--- src/rtl/sid_voice_sched.sv ---
// sid_voice_sched: shares one voice datapath across 2 SID chips x 3 voices.
// Each round gives every voice one active datapath cycle, in fixed slot order.
// Each delayed result is captured into a per-voice holding register.
// A millisecond tick is held for a whole round, so every voice sees the same tick.
// Optional build macro SID_VOICE_SCHED_OSC3_EN: captures OSC3 of voices 2 and 5
// into osc3_out. Without it, osc3_out is tied to zero.
//
// state | meaning
// IDLE  | waiting for start
// RUN   | one active datapath cycle per voice, slot 0..NUM_VOICES-1
// FLUSH | result of the last slot arrives; a start here chains the next round

module sid_voice_sched #(
   parameter int NUM_VOICES = 6,
   parameter int CLK_PER_MS = 24000
) (
   input  logic                     clk,
   input  logic                     rst,
   input  logic                     start,
   output logic                     busy,
   output logic                     done,
   output logic                     overrun,
   output logic                     active,
   output logic [2:0]               slot,
   output logic                     tick_ms,
   input  logic [21:0]              voice_o,
   input  logic [7:0]               osc_o,
   output logic [22*NUM_VOICES-1:0] voice_out,
   output logic [15:0]              osc3_out
);

   localparam int              MS_W      = (CLK_PER_MS > 1) ? $clog2(CLK_PER_MS) : 1;
   localparam logic [2:0]      LAST_SLOT = 3'(NUM_VOICES - 1);
   localparam logic [MS_W-1:0] MS_LAST   = MS_W'(CLK_PER_MS - 1);

   typedef enum logic [1:0] {
      IDLE  = 2'd0,
      RUN   = 2'd1,
      FLUSH = 2'd2
   } state_t;

   state_t                  state_q, state_d;
   logic                    busy_q, busy_d;
   logic                    done_q, done_d;
   logic                    overrun_q, overrun_d;
   logic                    active_q, active_d;
   logic [2:0]              slot_q, slot_d;
   logic                    tick_ms_q, tick_ms_d;
   logic                    tick_round_q, tick_round_d;
   logic                    tick_pending_q, tick_pending_d;
   logic [MS_W-1:0]         ms_cnt_q, ms_cnt_d;
   logic                    cap_vld_q, cap_vld_d;
   logic [2:0]              cap_idx_q, cap_idx_d;
   logic [22*NUM_VOICES-1:0] voice_out_q, voice_out_d;
   logic                    accept;
   logic                    ms_wrap;

   // Next-state logic: slot sequencing, start acceptance, ms tick, and capture pipeline
   always_comb begin
      ms_wrap        = (ms_cnt_q == MS_LAST);
      ms_cnt_d       = ms_wrap ? '0 : ms_cnt_q + 1'b1;
      state_d        = state_q;
      slot_d         = slot_q;
      overrun_d      = overrun_q;
      tick_round_d   = tick_round_q;
      tick_pending_d = tick_pending_q;
      accept         = 1'b0;

      case (state_q)
         IDLE: begin
            if (start) begin
               accept  = 1'b1;
               state_d = RUN;
               slot_d  = 3'd0;
            end
         end
         RUN: begin
            // The datapath delay lines cannot tolerate a stall, so a start here is lost
            if (start) begin
               overrun_d = 1'b1;
            end
            if (slot_q == LAST_SLOT) begin
               state_d = FLUSH;
               slot_d  = 3'd0;
            end else begin
               slot_d = slot_q + 3'd1;
            end
         end
         FLUSH: begin
            if (start) begin
               accept  = 1'b1;
               state_d = RUN;
               slot_d  = 3'd0;
            end else begin
               state_d = IDLE;
            end
         end
         default: begin
            state_d = IDLE;
            slot_d  = 3'd0;
         end
      endcase

      // A wrap in the accept cycle belongs to the round that starts now
      if (accept) begin
         tick_round_d   = tick_pending_q | ms_wrap;
         tick_pending_d = 1'b0;
      end else if (ms_wrap) begin
         tick_pending_d = 1'b1;
      end

      active_d  = (state_d == RUN);
      busy_d    = (state_d != IDLE);
      tick_ms_d = tick_round_d & active_d;

      // Results lag the active cycle by one, so capture uses the previous slot
      cap_vld_d = active_q;
      cap_idx_d = slot_q;
      done_d    = cap_vld_q & (cap_idx_q == LAST_SLOT);
   end

   // Per-voice holding registers: only the arriving slot's entry changes
   always_comb begin
      voice_out_d = voice_out_q;
      if (cap_vld_q) begin
         for (int k = 0; k < NUM_VOICES; k++) begin
            if (cap_idx_q == 3'(k)) begin
               voice_out_d[22*k +: 22] = voice_o;
            end
         end
      end
   end

   // State and output registers
   always_ff @(posedge clk) begin
      if (rst) begin
         state_q        <= IDLE;
         busy_q         <= 1'b0;
         done_q         <= 1'b0;
         overrun_q      <= 1'b0;
         active_q       <= 1'b0;
         slot_q         <= 3'd0;
         tick_ms_q      <= 1'b0;
         tick_round_q   <= 1'b0;
         tick_pending_q <= 1'b0;
         ms_cnt_q       <= '0;
         cap_vld_q      <= 1'b0;
         cap_idx_q      <= 3'd0;
         voice_out_q    <= '0;
      end else begin
         state_q        <= state_d;
         busy_q         <= busy_d;
         done_q         <= done_d;
         overrun_q      <= overrun_d;
         active_q       <= active_d;
         slot_q         <= slot_d;
         tick_ms_q      <= tick_ms_d;
         tick_round_q   <= tick_round_d;
         tick_pending_q <= tick_pending_d;
         ms_cnt_q       <= ms_cnt_d;
         cap_vld_q      <= cap_vld_d;
         cap_idx_q      <= cap_idx_d;
         voice_out_q    <= voice_out_d;
      end
   end

   assign busy      = busy_q;
   assign done      = done_q;
   assign overrun   = overrun_q;
   assign active    = active_q;
   assign slot      = slot_q;
   assign tick_ms   = tick_ms_q;
   assign voice_out = voice_out_q;

`ifdef SID_VOICE_SCHED_OSC3_EN
   logic [15:0] osc3_q, osc3_d;

   // OSC3 of voice 2 (chip 0) and voice 5 (chip 1), on the same timing as voice_out
   always_comb begin
      osc3_d = osc3_q;
      if (cap_vld_q && (cap_idx_q == 3'd2)) begin
         osc3_d[7:0] = osc_o;
      end
      if (cap_vld_q && (cap_idx_q == 3'd5)) begin
         osc3_d[15:8] = osc_o;
      end
   end

   // OSC3 holding register
   always_ff @(posedge clk) begin
      if (rst) begin
         osc3_q <= 16'h0000;
      end else begin
         osc3_q <= osc3_d;
      end
   end

   assign osc3_out = osc3_q;
`else
   logic unused_osc;
   assign unused_osc = ^osc_o;
   assign osc3_out   = 16'h0000;
`endif

endmodule

--- config.mk ---
export PLATFORM = asap7
export DESIGN_NAME = sid_voice_sched
export DESIGN_NICKNAME = d
export VERILOG_FILES = /design/src/rtl/sid_voice_sched.sv
export SDC_FILE = /design/constraint.sdc
export NUM_CORES = 1
export LEC_CHECK = 0
export BUFFER_PORTS_ARGS = -buffer_cell BUFx2_ASAP7_75t_R
export CAP_MARGIN = 5
export CORE_UTILIZATION = 49
export CORNER = BC
export CTS_CLUSTER_DIAMETER = 30
export DETAILED_ROUTE_END_ITERATION = 8
export PLACE_DENSITY = 0.89
export SYNTH_ARGS = -nofsm -noshare
export SYNTH_HDL_FRONTEND = slang
export SYNTH_SLANG_ARGS = --single-unit
--- constraint.sdc ---
# times in ps, capacitances in fF
create_clock -name clk -period 170 [get_ports clk]
set_input_delay 17 -clock clk [delete_from_list [all_inputs] [get_ports clk]]
set_output_delay 17 -clock clk [all_outputs]
set_load 1 [all_outputs]
==> results by group, run 1 <==
Worst setup path
  – Worst Path Required: 222 ps
  – Slowest-stage cell, CP: DFFHQNx2
  – Crit path from: ms_cnt_q[0]
  – WP buf/inv: 0
  – Crit path depth: 4
  – CP startpoint kind: flip-flop
  – R2R setup slack: 1 ps
  – Crit path to: ms_cnt_q[8]
  – Critical path's largest stage delay: 42 ps
  – Setup crit end kind: flip-flop
  – Worst R2R Path Depth: 4
  – Worst EP arrival: 221 ps
  – End of the worst register-to-register path: ms_cnt_q[8]
  – Critical path's top delay family: simple AND/OR/NAND/NOR gates
  – Crit Reg-Reg Startpoint: ms_cnt_q[0]
  – CP Max Fanout: 7
  – Crit Path Category: reg2reg
  – Worst path cell trace: OR4x2 -> OR5x1 -> XOR2x2 -> AND2x4

Global routing
  – Total grt overflow: 0
  – M3 Usage GRT: 17.5%
  – GRT Max-Usage Layer: M2
  – Largest net degree at the start of global routing: 49
  – M2 GRT Util: 22.9%
  – Vias in the first global route: 6341
  – Global-route wire length before repair: 3.09 mm
  – M4 Use GR: 2.93%
  – GRT Resource Usage Total: 9.51%

Detailed routing
  – Router iterations before antenna repair: 4
  – Initial DRC count: 208
  – Routed wire length: 1.98 mm
  – Vias per inst: 6.56
  – Via count: 6904
  – Residual DRC count: 0
  – Number of routed nets with antenna violations: 0
  – Drt wl/cell: 1.88 um

Synth
  – Register bit total from synthesis: 162
  – Synth Flop Type: DFFHQNx1
  – Syn Inst Count: 718
  – Seq/Total Area, Yosys: 50.3%
  – Syn Std Cell Area: 93.9 um2
  – Cell variety after synth: 24
  – Area leader, netlist: DFFHQNx1
  – Top cell type's share of synthesized area: 50.3%
  – Synthesis Warnings: 1
  – Mean Syn Cell Area: 0.131 um2
  – Post-synth ARST share: 0%
  – Area contributors post-synth: DFFHQNx1 50%, OA211x2 17%, NAND2x1 13%, INVx1 6.8%, BUFx2 4.7%

STA
  – Final max-slew violation count: 0
  – Tcrit/Tclk final: 99.3%
  – FMAX: 5.92 GHz
  – Final hold violation count: 0
  – Endpoints failing setup: 0
  – Worst slew margin: 82.2%
  – Worst Tran Pin Value: 56.9 ps
  – Post-layout minimum cycle time: 169 ps
  – RSZ-0062 raised after global routing: true
  – Worst Skew: 3.81 ps
  – Hold WS: 3.24 ps

Clocking
  – CTS Sinks: 162
  – CTS buffer count: 17
  – Worst-Skew Late Latency: 62 ps
  – Max clock buf depth: 2
  – CTS tree: done
  – H-tree levels: 4
  – Clock transition at the registers of the reported paths: 13 ps
  – Root Buffer: BUFx4
  – Post-CTS setup buffers: 0

Place
  – Post-DP HPWL: 1.38 mm
  – Inst Count DP: 969
  – PortBufs: 164
  – Dpl cell area: 108 um2
  – GP Congestion: 0.554

Layout
  – Fraction of layout cells with a size suffix above 1: 47.1%
  – Cell area after layout: 119 um2
  – Non-Filler Instances: 1053
  – Net count, final: 973
  – Ant diodes: 0
  – P&R area growth vs syn: 26.8%

Power
  – Peak supply drop: 9900 uV
  – Power Density: 27000 nW/um2
  – Pleak: 79.6 nW

Floorplanning
  – Io pins: 189
  – Placeable Area: 186 um2
  – Die Y: 15.8 um
  – Die W: 15.8 um
  – Num rows: 50
  – Initial Utilization: 50.5%
  – Die area: 251 um2

Hold path
  – Min-delay worst type: in2reg

Status
  – Outcome: complete, no violations

Run
  – Max-cap violations: 0
area by class of cell:
type                            count  area [um2]
Timing Repair Buffer              251        19.6
Tie cell                           16       0.700
Tap cell                          100        2.92
Clock inverter                      9        1.31
Clock buffer                       23        5.26
Fill cell                         817        66.9
Inverter                          146        6.42
Multi-Input combinational cell    346        35.5
Sequential cell                   162        47.3
kinds of logic (layout without fill, tap and decap cells):
family / count (synthesis) / after routing / synth area share (%)
xor gates and xnor gates: 5 / 5 / 0.854
other: 1 / 16 / 0.0466
and+or+nand+nor: 191 / 191 / 18.5
buffers and inverters: 210 / 429 / 11.9
DFF: 162 / 162 / 50.3
AOI/OAI and AO/OA: 149 / 150 / 18.4
metrics by stage:
step                util (%)  setup slack, ps  TNS [ps]  total power (W)
CTS                     63.9             1.70         0          0.00322
global placement        58.3            -4.24     -5.62          0.00170
detailed placement      58.3            -4.40     -7.89          0.00170
finish                  64.0             1.15         0          0.00322
global route            64.0           -0.674    -0.674          0.00328
floorplan                  -            -11.7     -87.1          0.00165
cell usage after synthesis (2+ instances only):
cell type,number
BUFx6f,2
OA21x2,3
OR5x1,2
INVx1,146
NAND2x1,141
BUFx2,61
XOR2x2,5
AND3x2,5
NOR2x1,6
AND2x2,4
AOI21x1,2
OA211x2,135
AO21x1,3
DFFHQNx1,162
OR4x1,13
AND3x1,5
OR3x1,7
OAI21x1,6
AND2x4,5
tightest hold or removal path: stages:
cell and delay (ps):
BUFx2 10, BUFx2 13, BUFx2 13, BUFx3 16, AOI21x1 7
routing by layer:
metal | up-vias | share of wire [%] | routed length [um]
M1 | 2720 | - | -
M7 | - | 0 | 0
M5 | 0 | 5.4 | 107
M2 | 3569 | 38 | 760
M3 | 493 | 44 | 878
M4 | 122 | 12 | 237
M6 | 0 | 0 | 0
flip-flops by register name, indices dropped and copies added (netlist names):
| register | count |
|---|---|
| cap_vld_q | 1 |
| tick_pending_q | 1 |
| ms_cnt_q | 15 |
| voice_out | 132 |
| tick_ms | 1 |
| cap_idx_q | 3 |
| slot | 3 |
| busy | 1 |
| done | 1 |
| overrun | 1 |
| state_q | 2 |
| tick_round_q | 1 |
worst min path at each step:
stage / start / endpoint / slack, ps / cells past startpoint
final: rst / slot[2] / 3 / 5
after global routing: rst / slot[2] / 1 / 5
after CTS: rst / slot[2] / 1 / 5
after detailed placement: start / tick_pending_q / 44 / 3
after global placement: start / tick_pending_q / 43 / 3
after floorplan: start / tick_pending_q / 26 / 2
power by group:
part           switching (W)  internal (W)  total (W)
logic              0.0000997     0.0000970   0.000197
registers          0.0000171       0.00147    0.00149
clock network       0.000609      0.000921    0.00153
total               0.000726       0.00249    0.00322
cells in the final DEF (no fill, tap or decap), types with 6 or more instances in the layout:
cell,count
OR3x1,7
INVx1,144
BUFx6f,11
OR4x1,11
BUFx3,24
BUFx10,17
OA211x2,135
OAI21x1,6
DFFHQNx1,160
NOR2x1,6
TIELOx1,16
NAND2x1,141
BUFx2,214
timing repair:
| action | 4_1_cts | 5_1_grt |
|---|---|---|
| endpoints found under the hold margin | 150 | 0 |
| hold buffers | 50 | 0 |
| gates resized for setup | 1 | 6 |
| pin swaps | 0 | 2 |
| cloned | 1 | 1 |
| endpoints found under the setup margin | 10 | 24 |
Note: power is estimated with default switching activity, not from simulation.
==> run 2: changes to the inputs <==
==> constraint.sdc (replaced) <==
# times in ps, capacitances in fF
create_clock -name clk -period 170 [get_ports clk]
set_input_delay 0 -clock clk [delete_from_list [all_inputs] [get_ports clk]]
set_output_delay 0 -clock clk [all_outputs]
set_load 1 [all_outputs]
==> results by group, run 2 (synthesized netlist as in run 1, its figures left out) <==
Status
  – Outcome: complete, no violations

Layout
  – Fraction of layout cells with a size suffix above 1: 49.8% (+2.7 points)
  – Cell area after layout: 123 um2 (+3.0%)
  – P&R area growth vs syn: 30.5%
  – Most frequent cells in the layout: 268 x BUFx2, 161 x DFFHQNx1, 145 x INVx1, 141 x NAND2x1, 135 x OA211x2
  – Net count, final: 1028 (+5.7%)
  – Non-Filler Instances: 1108 (+5.2%)
  – Filler Cell Count: 846 (+3.5%)
  – Commonest non-fill, non-tap cell in the layout: BUFx2
  – Ant diodes: 0 (unchanged)
  – Number of flip-flops under the largest register name: 132 (unchanged)

Clocking
  – CTS Sinks: 162 (unchanged)
  – CTS buffer count: 17 (unchanged)
  – Max clock buf depth: 2 (unchanged)
  – H-tree levels: 4 (unchanged)
  – Clock transition at the registers of the reported paths: 13 ps (about the same)
  – CTS tree: done
  – Root Buffer: BUFx4
  – Worst-Skew Late Latency: 62 ps (about the same)

Floorplanning
  – Die W: 15.8 um (unchanged)
  – Die Y: 15.8 um (unchanged)
  – Die area: 251 um2 (unchanged)
  – Initial Utilization: 50.5% (unchanged)
  – Num rows: 50 (unchanged)
  – Placeable Area: 186 um2 (unchanged)
  – Io pins: 189 (unchanged)

Run
  – Max-cap violations: 0 (unchanged)

Global routing
  – Global-route wire length before repair: 3.31 mm (+7.3%)
  – GRT Resource Usage Total: 10.3% (+0.79 points)
  – Largest net degree at the start of global routing: 51 (+4.1%)
  – Total grt overflow: 0 (unchanged)
  – Vias in the first global route: 6761 (+6.6%)

Detailed routing
  – Drt wl/cell: 1.95 um (+3.6%)
  – Number of routed nets with antenna violations: 0 (unchanged)
  – Routed wire length: 2.16 mm (+9.0%)
  – Router iterations before antenna repair: 4 (unchanged)
  – Initial DRC count: 169 (-19%)
  – Residual DRC count: 0 (unchanged)
  – Vias per inst: 6.56 (about the same)
  – Via count: 7271 (+5.3%)

STA
  – Tcrit/Tclk final: 98.7% (-0.62 points)
  – FMAX: 5.96 GHz (+0.62%)
  – Endpoints failing setup: 0 (unchanged)
  – Final max-slew violation count: 0 (unchanged)
  – Worst Skew: 4.07 ps (+0.260 ps)
  – Final hold violation count: 0 (unchanged)
  – RSZ-0062 raised after global routing: true
  – Post-layout minimum cycle time: 168 ps (-1.05 ps)
  – Hold WS: 2.70 ps (-0.546 ps)
  – Worst slew margin: 79.7% (-2.5 points)
  – Worst Tran Pin Value: 64.8 ps (+7.95 ps)

Power
  – Peak supply drop: 9770 uV (-1.3%)
  – Power Density: 26300 nW/um2 (-2.7%)
  – Pleak: 82.3 nW (+3.4%)

Place
  – GP Congestion: 0.556 (+0.49%)
  – Inst Count DP: 969 (unchanged)
  – Dpl cell area: 109 um2 (+0.11%)
  – Post-DP HPWL: 1.40 mm (+2.0%)
  – PortBufs: 164 (unchanged)

Worst setup path
  – CP Max Fanout: 6 (-1)
  – Worst Path Required: 222 ps (about the same)
  – CP startpoint kind: flip-flop
  – Worst EP arrival: 220 ps (about the same)
  – Setup crit end kind: flip-flop
  – Crit Path Category: reg2reg

Hold path
  – Min-delay worst type: in2reg
## run 2: cell types whose count changed in the layout (fill, tap and decap cells not counted), sizes merged
| cell | change |
|---|---|
| BUF | +58 |
| CKINVDC | -2 |
| INV | -1 |
## run 2: final timing paths
path | start | endpoint | slack [ps] | cells past startpoint
worst min register to register | slot[2] | cap_idx_q[2] | 45 | 1
worst max-delay path | ms_cnt_q[0] | ms_cnt_q[8] | 2 | 4
worst min-delay path | voice_o[1] | voice_out[67] | 3 | 5
worst max register to register | ms_cnt_q[0] | ms_cnt_q[8] | 2 | 4
## run 2: timing repair
item | CTS | global route
setup buffers | 0 | 2
hold buffers | 95 | 10
pin swaps | 0 | 4
endpoints found under the hold margin | 159 | 31
setup endpoints to repair | 10 | 18
resized for setup | 1 | 2
cloned | 1 | 0
## run 2: power breakdown
part | switching, W | total, W | internal [W]
clock network | 0.000588 | 0.00151 | 0.000924
logic | 0.000107 | 0.000222 | 0.000115
registers | 0.0000171 | 0.00149 | 0.00147
total | 0.000713 | 0.00322 | 0.00251
## run 2: final cells by class
cell class	instances	area, um2	share of cell area (%)
well taps	100	2.92	2.38
clock buffers	26	5.50	4.48
inverters	146	6.40	5.22
tie cells	16	0.700	0.571
repair buffers	306	23.7	19.3
clock inverters	6	0.583	0.476
flip-flops and latches	162	47.3	38.6
multi-input cells	346	35.5	29.0
## run 2: critical path: stages (launching register included)
cell and delay (ps):
DFFHQNx2 42, OR4x2 37, OR5x1 38, XOR2x2 29
AND2x4 13
## run 2: per-layer routing
metal	up-vias	share of wire, %	track usage [%]	wire length (um)
M7	-	0	0	0
M6	0	0	0	0
M5	0	5.4	3.93	116
M4	138	12	2.97	260
M3	509	48	20.2	1030
M2	3794	35	23.2	757
M1	2830	-	-	-
## run 2: stage by stage
stage	setup WS [ps]	util, %	total power, W	setup TNS, ps
global route	-0.507	65.9	0.00328	-0.507
floorplan	-11.7	-	0.00165	-87.1
CTS	1.28	65.4	0.00322	0
detailed placement	-3.79	58.4	0.00170	-4.37
global placement	-2.62	58.4	0.00170	-2.62
finish	2.20	65.9	0.00322	0
